<file path="src/rtl/layer_weight_loader.sv">
// Avalon-MM initiator: streams weights into consecutive PIO weight registers, optionally reading each back.
// 2 cycles/weight (3 with readback) + 1 per waitrequest cycle; in_ready only in FETCH, bus outputs frozen during waitrequest.
module layer_weight_loader #(
    parameter int          NUM_WEIGHTS = 16,
    parameter int          WEIGHT_W    = 17,
    parameter int          ADDR_W      = 16,
    parameter int unsigned BASE_ADDR   = 0,
    parameter int unsigned STRIDE      = 16,
    parameter bit          VERIFY      = 1'b1
) (
    input  logic                         clk,
    input  logic                         reset_n,
    input  logic                         start,
    input  logic                         in_valid,
    input  logic [WEIGHT_W-1:0]          in_data,
    output logic                         in_ready,
    output logic [ADDR_W-1:0]            avm_address,
    output logic                         avm_chipselect,
    output logic                         avm_write_n,
    output logic [31:0]                  avm_writedata,
    input  logic [31:0]                  avm_readdata,
    input  logic                         avm_waitrequest,
    output logic                         busy,
    output logic                         done,
    output logic                         error,
    output logic [$clog2(NUM_WEIGHTS):0] err_index
);
    localparam int                IDX_W    = $clog2(NUM_WEIGHTS) + 1;
    localparam logic [IDX_W-1:0]  LAST_IDX = IDX_W'(NUM_WEIGHTS - 1);
    localparam logic [ADDR_W-1:0] BASE     = ADDR_W'(BASE_ADDR);
    localparam logic [ADDR_W-1:0] STEP     = ADDR_W'(STRIDE);

    typedef enum logic [2:0] {IDLE, FETCH, WRITE, READ, DONE} state_t;

    state_t           state;
    logic [IDX_W-1:0] index;
    logic             xfer_done;
    logic             read_ok;
    logic             advance;

    assign in_ready  = (state == FETCH);
    assign xfer_done = !avm_waitrequest;
    // avm_writedata keeps the zero-extended weight through READ, so it doubles as the weight register
    assign read_ok   = (avm_readdata == avm_writedata);
    assign advance   = xfer_done && ((state == WRITE && !VERIFY) || (state == READ && read_ok));

    always_ff @(posedge clk or negedge reset_n) begin
        if (!reset_n) begin
            state          <= IDLE;
            index          <= '0;
            avm_address    <= BASE;
            avm_chipselect <= 1'b0;
            avm_write_n    <= 1'b1;
            avm_writedata  <= '0;
            busy           <= 1'b0;
            done           <= 1'b0;
            error          <= 1'b0;
            err_index      <= '0;
        end else begin
            case (state)
                IDLE, DONE: begin
                    if (start) begin
                        done        <= 1'b0;
                        error       <= 1'b0;
                        err_index   <= '0;
                        index       <= '0;
                        avm_address <= BASE;
                        busy        <= 1'b1;
                        state       <= FETCH;
                    end
                end
                FETCH: begin
                    if (in_valid) begin
                        avm_writedata  <= 32'(in_data);
                        avm_chipselect <= 1'b1;
                        avm_write_n    <= 1'b0;
                        state          <= WRITE;
                    end
                end
                WRITE: begin
                    if (xfer_done && VERIFY) begin
                        avm_write_n <= 1'b1;
                        state       <= READ;
                    end
                end
                READ: begin
                    if (xfer_done && !read_ok) begin
                        error          <= 1'b1;
                        err_index      <= index;
                        avm_chipselect <= 1'b0;
                        busy           <= 1'b0;
                        done           <= 1'b1;
                        state          <= DONE;
                    end
                end
                default: state <= IDLE;
            endcase

            if (advance) begin
                avm_chipselect <= 1'b0;
                avm_write_n    <= 1'b1;
                if (index == LAST_IDX) begin
                    busy  <= 1'b0;
                    done  <= 1'b1;
                    state <= DONE;
                end else begin
                    index       <= index + 1'b1;
                    avm_address <= avm_address + STEP;
                    state       <= FETCH;
                end
            end
        end
    end
endmodule

</file>
<file path="config.mk">
export PLATFORM = asap7
export DESIGN_NAME = layer_weight_loader
export DESIGN_NICKNAME = d
export VERILOG_FILES = /design/src/rtl/layer_weight_loader.sv
export SDC_FILE = /design/constraint.sdc
export NUM_CORES = 1
export LEC_CHECK = 0
export BUFFER_PORTS_ARGS = -buffer_cell BUFx4_ASAP7_75t_R
export CELL_PAD_IN_SITES_DETAIL_PLACEMENT = 0
export CELL_PAD_IN_SITES_GLOBAL_PLACEMENT = 1
export CORE_UTILIZATION = 43
export CORNER = TC
export DETAILED_ROUTE_END_ITERATION = 12
export MAX_ROUTING_LAYER = M5
export PLACE_DENSITY = 0.91
export REMOVE_ABC_BUFFERS = 1
export SLEW_MARGIN = 15
export SYNTH_ARGS = -nofsm -noshare
export SYNTH_HDL_FRONTEND = slang
export SYNTH_SLANG_ARGS = --single-unit
</file>
<file path="constraint.sdc">
# times in ps, capacitances in fF
create_clock -name clk -period 620 [get_ports clk]
set_input_delay 62 -clock clk [delete_from_list [all_inputs] [get_ports clk]]
set_output_delay 62 -clock clk [all_outputs]
set_load 1 [all_outputs]
</file>
### After elaboration in Yosys (flattened, before gate mapping)

Cells that the tools add are included.

| operators by class | value |
|---|---|
| add/subtract/negate cells | 2 |
| multipliers | 0 |
| divide/modulo/power cells | 0 |
| order comparisons | 0 |
| eq/ne operators | 12 |
| shifts and indexed selects | 0 |
| muxes and demuxes | 39 |
| bitwise operators | 0 |
| reduce and logical (&&, ||, !) cells | 15 |

Operator list:

| kind | count |
|---|---|
| $mux W16 | 4 |
| $eq A32 B17 Y1 | 1 |
| $mux W5 | 6 |
| $mux W3 | 6 |
| $add A16 B5 Y16 const B | 1 |
| $mux W1 | 16 |
| $pmux W3 S4 | 1 |
| $pmux W1 S2 | 5 |
| $pmux W5 S2 | 1 |
| $reduce_and A3 Y1 | 3 |
| $eq A3 B2 Y1 const B | 2 |
| $ne A3 B2 Y1 const B | 2 |
| $ne A3 B3 Y1 const B | 2 |
| $reduce_bool A3 Y1 | 2 |
| $add A5 B1 Y5 const B | 1 |
| $eq A5 B4 Y1 const B | 1 |
| $reduce_and A4 Y1 | 1 |
| $eq A3 B1 Y1 const B | 1 |
| $eq A3 B3 Y1 const B | 1 |
| $logic_and A1 B1 Y1 | 3 |
| $logic_not A3 Y1 | 1 |
| $logic_not A1 Y1 | 2 |
| $ne A2 B1 Y1 const B | 1 |
| $ne A2 B2 Y1 const B | 1 |
| other kinds (3) | 3 |

| word-level totals | value |
|---|---|
| flip-flop bits (word level) | 51 |
| bits in latches | 0 |
| RAM bits | 0 |
| ROM bits | 0 |
| bits of input ports | 54 |
| output and inout port bits | 59 |
| logic and storage cells | 78 |
| memories kept | 0 |

### Longest topological paths before layout

Gate-level depths: netlist (run 1).

| logic depth | value |
|---|---|
| word-level depth | 7 |
| mapped depth | 8 |
| gate-level depth less buffers | 6 |

### Worst setup path before layout (run 1)

OpenSTA, ideal clock, no wires.

| timing path | value |
|---|---|
| path type | reg-to-reg |
| start point | register avm_address[5] |
| end point | register avm_address[15] |
| setup time | 26.9 ps |
| arrival time | 315.1 ps |
| required time | 593.1 ps |
| path slack | 278.0 ps |
| stages on the path, launching flop included | 7 |
| buffers on the path | 0 |
| period minus slack after synthesis | 342.0 ps |
| cell sequence | DFFASRHQNx1 > OR5x1 > OR3x2 > OR5x1 > OR2x2 > OR3x1 > OAI21x1 |

| between the ends | value |
|---|---|
| longest elaborated chain between the ends | 3 |

Ends and longest elaborated chain:

| element | RTL line | text |
|---|---|---|
| start, declared | 17 | `output logic [ADDR_W-1:0] avm_address,` |
| start signal, assigned | 108 | `avm_address <= avm_address + STEP;` |
| $add A16 B5 Y16 | 108 |  |
| $mux W16 | 102 | `if (index == LAST_IDX) begin` |
| $mux W16 | 99 | `if (advance) begin` |

No other way between the ends.
A chain may end at the register's enable or synchronous reset.

### Worst setup path in the final report (run 1)

Same ends and word-level chain as after synthesis.

==> flow_summary.json, run 1 <==
{
  "die-area_um2": 145.9,
  "maxCapViolCount": 0,
  "clkLatencyLatePin_ps": 58,
  "fp.dieW_um": 12.08,
  "synth-seq-cells": 51,
  "htree_levels": 2,
  "p_sw_mw": 0.1484,
  "ys_seq_area_share_pct": 44.24,
  "cts_setup_buffers": 0,
  "final_cell_mix": "BUFx4 (97), INVx1 (53), DFFASRHQNx1 (51), TIEHIx1 (51), AO21x1 (29)",
  "syn-cell-area_um2": 43.70,
  "clock_skew_ps": 6.046,
  "io_pins": 113,
  "cts.path.max_buffers": 2,
  "chipHeight_um": 12.08,
  "vias_per_cell": 5.965,
  "reg2reg_to": "avm_address[15]",
  "r2r_setup_slack_ps": 261,
  "ant_nets": 0,
  "worstMarginPinSlew_ps": 158.4,
  "sw_frac_of_total_pct": 35.71,
  "cts_resized": 0,
  "track_usage_pct": 9.398,
  "hpwl_um": 695.8,
  "dp_slack_ps": 265.6,
  "finalSetupTns_ps": 0,
  "synth_area_per_cell_um2": 0.1349,
  "drv_slew": 0,
  "fin_crit_sh_pct": 57.85,
  "min_period_ps": 358.7,
  "diodes": 0,
  "outcome": "completed",
  "vias": 3221,
  "cts_buffers": 5,
  "layout_setup_ws_ps": 261.3,
  "drtIter0Drc": 44,
  "power.leakage_nw": 42.72,
  "seq_area_um2": 19.33,
  "cts_tree": "built",
  "clkSinkCount": 51,
  "powerDensity_mw_per_mm2": 7232,
  "fill_cells": 593,
  "worstReg2RegStart": "avm_address[5]",
  "rsz0062_at_grt": "false",
  "multi_input_area_um2": 19.90,
  "area_growth_pct": 31.53,
  "grt_pass1_vias": 3203,
  "clk_pin_slew_worst_paths_ps": 44,
  "cp_max_fo": 6,
  "ys.warnings.count": 1,
  "place_congestion": 0.6004,
  "core_um2": 100.3,
  "rows": 37,
  "required_ps": 659,
  "synthDistinctLibCells": 30,
  "postCtsHoldBufs": 0,
  "finalSetupViolCount": 0,
  "port_buffers": 97,
  "path_class": "flop to flop",
  "clkPwrFrac_pct": 14.1,
  "grt_max_degree": 52,
  "cp.arrival_ps": 398,
  "hold_violations": 0,
  "grt_pass1_wl_um": 1399,
  "grt_overflow": 0,
  "routed_wirelength_um": 850,
  "start_util_pct": 43.55,
  "hold_class": "primary input to async pin",
  "worst-r2r-cell-count": 6,
  "drt_first_pass_iters": 4,
  "post-route-drc-count": 0,
  "ctsRootBufferMaster": "BUFx2",
  "wl_per_cell_um": 1.574,
  "end_kind": "flop",
  "mostFrequentLayoutCell": "BUFx4",
  "startpoint_type": "flop",
  "clock.fmax_ghz": 2.788,
  "p_comb_share_pct": 48.7,
  "drive_gt1_share_pct": 32.62,
  "irDropWorstVdd_mv": 2.221,
  "slew-limit-headroom_pct": 50.50,
  "num-nets-final": 519,
  "intPower_mw": 0.2672,
  "synth_cells": 324,
  "pwr-share-seq_pct": 37.1
}
metal layers:
layer | wire length [µm] | GRT usage, %
M2 | 298 | 14.84
M3 | 396 | 14.16
M4 | 100 | 3.513
M5 | 55 | 3.046
M6 | 0 | -
M7 | 0 | -
synthesized netlist by cell type, drive strengths merged:
| cell type | instances | area share, % |
|---|---|---|
| AOI22 | 1 | 0.33 |
| TIELO | 1 | 0.10 |
| AO32 | 1 | 0.27 |
| INV | 53 | 5.3 |
| OR4 | 18 | 4.2 |
| OA211 | 3 | 0.80 |
| XNOR2 | 18 | 6.6 |
| OR3 | 23 | 4.6 |
| NOR2 | 26 | 5.2 |
| AND2 | 3 | 0.60 |
| AO22 | 1 | 0.30 |
| OR2 | 13 | 2.6 |
| BUF | 27 | 4.7 |
| NAND2 | 12 | 2.5 |
| AO211 | 1 | 0.53 |
| OAI21 | 23 | 6.1 |
| OR5 | 4 | 1.1 |
| DFFASRHQN | 51 | 44 |
| AND3 | 5 | 1.0 |
| OAI22 | 1 | 0.33 |
| OA21 | 6 | 1.4 |
| NOR3 | 2 | 0.73 |
| TIEHI | 1 | 0.10 |
| AOI211 | 1 | 0.40 |
| AO21 | 29 | 5.8 |
flip-flops by register name, summed over array words and instances (netlist names):
signal	flops
state	3
err_index	5
done	1
avm_writedata	17
error	1
avm_address	16
avm_chipselect	1
busy	1
index	5
avm_write_n	1
cells by family (layout without fill, tap and decap cells):
kind of cell           count (synthesis)  after routing  synth area share [%]
AO/OA/AOI/OAI                         67             67                 16.32
XOR/XNOR                              18             18                 6.607
buffers and inverters                 80            158                 10.01
flip-flops                            51             51                 44.24
other                                  2             66                0.2002
AND/OR/NAND/NOR                      106            106                 22.62
stage by stage:
step	std cells	power [mW]	util [%]	hold slack (ps)	cell area [µm²]
6_report	540	0.4157	57.28	18.58	57.47
5_1_grt	540	0.4333	57.28	18.78	57.47
3_3_place_gp	532	0.3590	56.31	56.27	56.50
4_1_cts	540	0.4187	57.28	19.11	57.47
3_5_place_dp	532	0.3615	56.31	56.12	56.50
2_1_floorplan	361	0.2886	-	35.33	44.44
area by class of cell:
| class | count | area share [%] |
|---|---|---|
| flip-flops and latches | 51 | 33.64 |
| multi-input cells | 191 | 34.63 |
| tie cells | 66 | 5.023 |
| well taps | 74 | 3.754 |
| clock buffers | 8 | 1.700 |
| inverters | 53 | 4.033 |
| repair buffers | 97 | 17.22 |
power groups by stage:
| stage | clock (mW) | combinational [mW] | sequential, mW |
|---|---|---|---|
| 3_5_place_dp | 0 | 0.204 | 0.158 |
| 3_3_place_gp | 0 | 0.202 | 0.157 |
| 5_1_grt | 0.0620 | 0.214 | 0.157 |
| 2_1_floorplan | 0 | 0.135 | 0.153 |
| 6_report | 0.0587 | 0.203 | 0.154 |
| 4_1_cts | 0.0598 | 0.204 | 0.155 |
worst max path at each step:
stage                                 from              end  slack, ps  depth (start not counted)
after floorplan             avm_address[5]  avm_address[15]        278                          6
after global placement    avm_readdata[28]   avm_address[4]        270                          7
after detailed placement    avm_address[5]  avm_address[15]        266                          6
after CTS                   avm_address[5]  avm_address[15]        261                          6
after global routing        avm_address[5]  avm_address[15]        250                          6
final                       avm_address[5]  avm_address[15]        261                          6
critical path, cell delays in order, from the launching register on:
cell	delay, ps
DFFASRHQNx1	89
OR5x1	71
OR3x2	50
OR5x1	57
OR2x2	30
OR3x1	33
OAI21x1	9
Power figures use the tool's default switching activity.
==> inputs of run 2 (changes only) <==
--- a/config.mk
+++ b/config.mk
@@ -8,11 +8,11 @@
 export BUFFER_PORTS_ARGS = -buffer_cell BUFx4_ASAP7_75t_R
 export CELL_PAD_IN_SITES_DETAIL_PLACEMENT = 0
 export CELL_PAD_IN_SITES_GLOBAL_PLACEMENT = 1
-export CORE_UTILIZATION = 43
+export CORE_UTILIZATION = 40
 export CORNER = TC
 export DETAILED_ROUTE_END_ITERATION = 12
 export MAX_ROUTING_LAYER = M5
-export PLACE_DENSITY = 0.91
+export PLACE_DENSITY = 0.86
 export REMOVE_ABC_BUFFERS = 1
 export SLEW_MARGIN = 15
 export SYNTH_ARGS = -nofsm -noshare
==> constraint.sdc (replaced) <==
# times in ps, capacitances in fF
create_clock -name clk -period 377 [get_ports clk]
set_input_delay 37.7 -clock clk [delete_from_list [all_inputs] [get_ports clk]]
set_output_delay 37.7 -clock clk [all_outputs]
set_load 1 [all_outputs]
==> flow_summary.json, run 2 (synthesis gave the netlist of run 1 again) <==
{
  "outcome": "completed",
  "largest_register_ff_count": 17,
  "port_buffers": 97,
  "hold_violations": 0,
  "rsz0062_at_grt": "false",
  "ant_nets": 0,
  "clock_skew_ps": 6.962,
  "fin_hold_ws_ps": 4.227,
  "grt_overflow": 0,
  "fin_area_um2": 59.19,
  "final_util_pct": 55.36,
  "slew-limit-headroom_pct": 55.60,
  "fin_crit_sh_pct": 91.85,
  "vias_per_cell": 5.851,
  "registers.top_by_ff_count": "avm_writedata",
  "irDropWorstVdd_mv": 4.231,
  "drtIter0Drc": 74,
  "maxCapViolCount": 0,
  "hold_class": "primary input to async pin",
  "hpwl_um": 730.4,
  "post-route-drc-count": 0,
  "place_inst": 540,
  "drv_slew": 0,
  "ctsRootBufferMaster": "BUFx2",
  "drive_gt1_share_pct": 35.79,
  "fill_cells": 575,
  "clkSinkCount": 51,
  "cp_max_fo": 11,
  "placed_area_um2": 57.14,
  "finalSetupViolCount": 0,
  "num-nets-final": 542,
  "wl_per_cell_um": 1.607,
  "power.leakage_nw": 44.73,
  "chipHeight_um": 12.45,
  "clock.fmax_ghz": 2.888,
  "seq_area_um2": 19.33,
  "mostFrequentLayoutCell": "BUFx4",
  "finalSetupTns_ps": 0,
  "area_growth_pct": 35.47,
  "cts_tree": "built",
  "worstMarginPinSlew_ps": 142.1,
  "grt_pass1_vias": 3288,
  "layoutNonFillerInstCount": 565,
  "vias": 3306,
  "drt_first_pass_iters": 2,
  "grt_max_degree": 52,
  "grt_pass1_wl_um": 1434,
  "required_ps": 430,
  "final_cell_mix": "BUFx4 (97), INVx1 (53), DFFASRHQNx1 (51), TIEHIx1 (51), AO21x1 (29)",
  "place_congestion": 0.5909,
  "die-area_um2": 155.0,
  "diodes": 0,
  "multi_input_area_um2": 19.90,
  "powerDensity_mw_per_mm2": 11560,
  "dp_slack_ps": 41.01,
  "clk_pin_slew_worst_paths_ps": 44,
  "fp.dieW_um": 12.45,
  "rows": 38,
  "startpoint_type": "flop",
  "cp.arrival_ps": 399,
  "routed_wirelength_um": 908,
  "reg_top3": "avm_writedata x17, avm_address x16",
  "layout_setup_ws_ps": 30.71,
  "clkLatencyLatePin_ps": 59,
  "start_util_pct": 40.86,
  "end_kind": "flop",
  "htree_levels": 2,
  "cts_buffers": 5,
  "cts_resized": 0,
  "min_period_ps": 346.3,
  "core_um2": 106.9,
  "io_pins": 113,
  "track_usage_pct": 9.437,
  "cts.path.max_buffers": 2,
  "power.total_mw": 0.6843,
  "path_class": "flop to flop"
}
[run 2: cell types whose count changed in the layout (fill, tap and decap cells not counted), sizes merged]
| cell | before | now |
|---|---|---|
| INV | 53 | 54 |
| BUF | 105 | 127 |
[run 2: routing by layer]
metal / global-route usage (%) / up-vias / wire length (µm)
M1: - / 1306 / -
M2: 14.15 / 1734 / 315
M3: 14.48 / 210 / 422
M4: 3.842 / 56 / 105
M5: 3.157 / 0 / 64
M6: - / 0 / 0
M7: - / - / 0
[run 2: path summary, 6_finish.rpt]
| check | endpoint | from | slack, ps | cells past startpoint |
|---|---|---|---|---|
| max reg2reg | index[2] | avm_writedata[2] | 31 | 6 |
| max in group asynchronous | avm_write_n | reset_n | 294 | 2 |
| min reg2reg | avm_address[15] | avm_address[15] | 53 | 1 |
| min | avm_writedata[2] | reset_n | 4 | 2 |
| min in group clk | avm_writedata[12] | in_data[12] | 10 | 4 |
| max | index[2] | avm_writedata[2] | 31 | 6 |
[run 2: critical path, stage by stage, from the launching register on]
cell and delay, ps:
DFFASRHQNx1 77, XNOR2x2 46, OR4x1 42, OR3x1 45, OR4x2 64, NAND2x2 43, OAI22x1 21
[run 2: timing repair]
action,in CTS,in global routing
setup buffers,0,0
hold endpoints to repair,47,0
hold buffers,17,0
[run 2: area by class of cell]
type,instances,area share [%]
Sequential cell,51,32.66
Inverter,53,3.916
Clock buffer,7,1.256
Tie cell,66,4.877
Timing Repair Buffer,120,19.80
Clock inverter,1,0.1232
Tap cell,76,3.744
Multi-Input combinational cell,191,33.62
[run 2: power by group]
part           internal [mW]  switching, mW  leakage [nW]
clock network         0.0347         0.0501         0.964
registers              0.198         0.0500          8.06
logic                  0.203          0.149          35.7
==> inputs of run 3 (changes only) <==
==> constraint.sdc (replaced) <==
# times in ps, capacitances in fF
create_clock -name clk -period 390 [get_ports clk]
set_input_delay 39 -clock clk [delete_from_list [all_inputs] [get_ports clk]]
set_output_delay 39 -clock clk [all_outputs]
set_load 1 [all_outputs]
==> flow_summary.json, run 3 (synthesis gave the netlist of run 1 again) <==
{
  "critPathMaxStageDelay_ps": 84,
  "wirelength_m2_um": 326,
  "rows": 38,
  "required_ps": 430,
  "rsz0062_at_grt": "false",
  "cp.arrival_ps": 388,
  "cts.path.max_buffers": 2,
  "drv_slew": 0,
  "io_pins": 113,
  "wl_m4_um": 103,
  "cts_setup_buffers": 0,
  "outcome": "completed",
  "grt_max_degree": 52,
  "cp_max_fo": 5,
  "drtIter0Drc": 60,
  "grt_overflow": 0,
  "htree_levels": 2,
  "fin_hold_ws_ps": 4.836,
  "clkLatencyLatePin_ps": 61,
  "mostFrequentLayoutCell": "BUFx4",
  "cpLargestDelayFamily": "simple AND/OR/NAND/NOR gates",
  "ant_nets": 0,
  "registers.top_by_ff_count": "avm_writedata",
  "grt_pass1_vias": 3145,
  "start_util_pct": 40.86,
  "drt_first_pass_iters": 2,
  "hpwl_um": 723.6,
  "clock_skew_ps": 8.582,
  "chipHeight_um": 12.45,
  "irDropWorstVdd_mv": 4.113,
  "power.leakage_nw": 44.33,
  "track_usage_pct": 9.499,
  "final_cell_mix": "BUFx4 (97), INVx1 (53), DFFASRHQNx1 (51), TIEHIx1 (51), AO21x1 (29)",
  "ctsRootBufferMaster": "BUFx2",
  "powerDensity_mw_per_mm2": 11060,
  "hold_violations": 0,
  "cts_buffers": 5,
  "startpoint_type": "flop",
  "core_um2": 106.9,
  "die-area_um2": 155.0,
  "port_buffers": 97,
  "clk_pin_slew_worst_paths_ps": 47,
  "cts_tree": "built",
  "area_growth_pct": 34.97,
  "diodes": 0,
  "post-route-drc-count": 0,
  "largest_register_ff_count": 17,
  "path_class": "flop to flop",
  "vias": 3220,
  "num-nets-final": 541,
  "clock.fmax_ghz": 2.875,
  "worstMarginPinSlew_ps": 135.3,
  "routed_wirelength_um": 895,
  "fp.dieW_um": 12.45,
  "finalSetupViolCount": 0,
  "maxCapViolCount": 0,
  "m3_length_um": 408,
  "reg_top3": "avm_writedata x17, avm_address x16",
  "slowest_stage": "DFFASRHQNx1",
  "drive_gt1_share_pct": 35.66,
  "path_buf_inv": 0,
  "fin_crit_sh_pct": 89.18,
  "finalSetupTns_ps": 0,
  "vias_per_cell": 5.709,
  "path_cells": "OR5x1 -> OR3x2 -> OR5x1 -> OR2x2 -> OR3x1 -> OAI21x1",
  "slew-limit-headroom_pct": 57.73,
  "grt_pass1_wl_um": 1439,
  "clkSinkCount": 51,
  "place_congestion": 0.5904,
  "critPathMostFrequentCell": "OR5x1",
  "min_period_ps": 347.8,
  "hold_class": "primary input to async pin",
  "end_kind": "flop",
  "wl_per_cell_um": 1.587,
  "fill_cells": 572
}
==> run 3: worst paths after layout <==
path | from | endpoint | slack, ps | cells past startpoint
worst max-delay path | avm_address[7] | avm_address[15] | 42 | 6
worst min-delay path | reset_n | avm_writedata[9] | 5 | 2
worst max register to register | avm_address[7] | avm_address[15] | 42 | 6
worst min register to register | index[4] | err_index[4] | 54 | 1
max in group asynchronous | reset_n | avm_write_n | 319 | 2
min in group clk | in_data[12] | avm_writedata[12] | 11 | 4
==> run 3: stage by stage <==
| stage | util [%] | instance area, µm² | cells | setup WS, ps | total power, mW |
|---|---|---|---|---|---|
| floorplan | - | 44.44 | 361 | 47.84 | 0.4588 |
| global placement | 53.30 | 56.99 | 539 | 50.60 | 0.5763 |
| detailed placement | 53.30 | 56.99 | 539 | 45.49 | 0.5794 |
| CTS | 55.15 | 58.98 | 564 | 41.44 | 0.6573 |
| global route | 55.15 | 58.98 | 564 | 33.66 | 0.6814 |
| finish | 55.15 | 58.98 | 564 | 42.19 | 0.6523 |
==> run 3: metal layers <==
metal	GRT usage [%]	up-vias	share of wire, %
M2	15.16	1668	36
M4	3.974	55	12
M5	2.858	0	6.3
M3	13.97	193	46
M6	-	0	0
M7	-	-	0
M1	-	1304	-
==> run 3: area by class of cell <==
cell class / count / area [µm²] / area share, %
Clock inverter: 2 / 0.1750 / 0.2967
Tap cell: 76 / 2.216 / 3.758
Timing Repair Buffer: 119 / 11.58 / 19.63
Clock buffer: 6 / 0.5686 / 0.9642
Inverter: 53 / 2.318 / 3.931
Tie cell: 66 / 2.887 / 4.895
Sequential cell: 51 / 19.33 / 32.78
Multi-Input combinational cell: 191 / 19.90 / 33.75
==> run 3: power breakdown <==
group	switching (mW)	leakage (nW)	internal (mW)
logic	0.138	35.4	0.194
clock network	0.0509	0.853	0.0264
registers	0.0523	8.06	0.191
total	0.241	44.3	0.411
==> run 3: what timing repair did <==
| action | 4_1_cts | 5_1_grt |
|---|---|---|
| hold buffers | 17 | 0 |
| gates resized for setup | 0 | 0 |
| endpoints found under the hold margin | 64 | 0 |
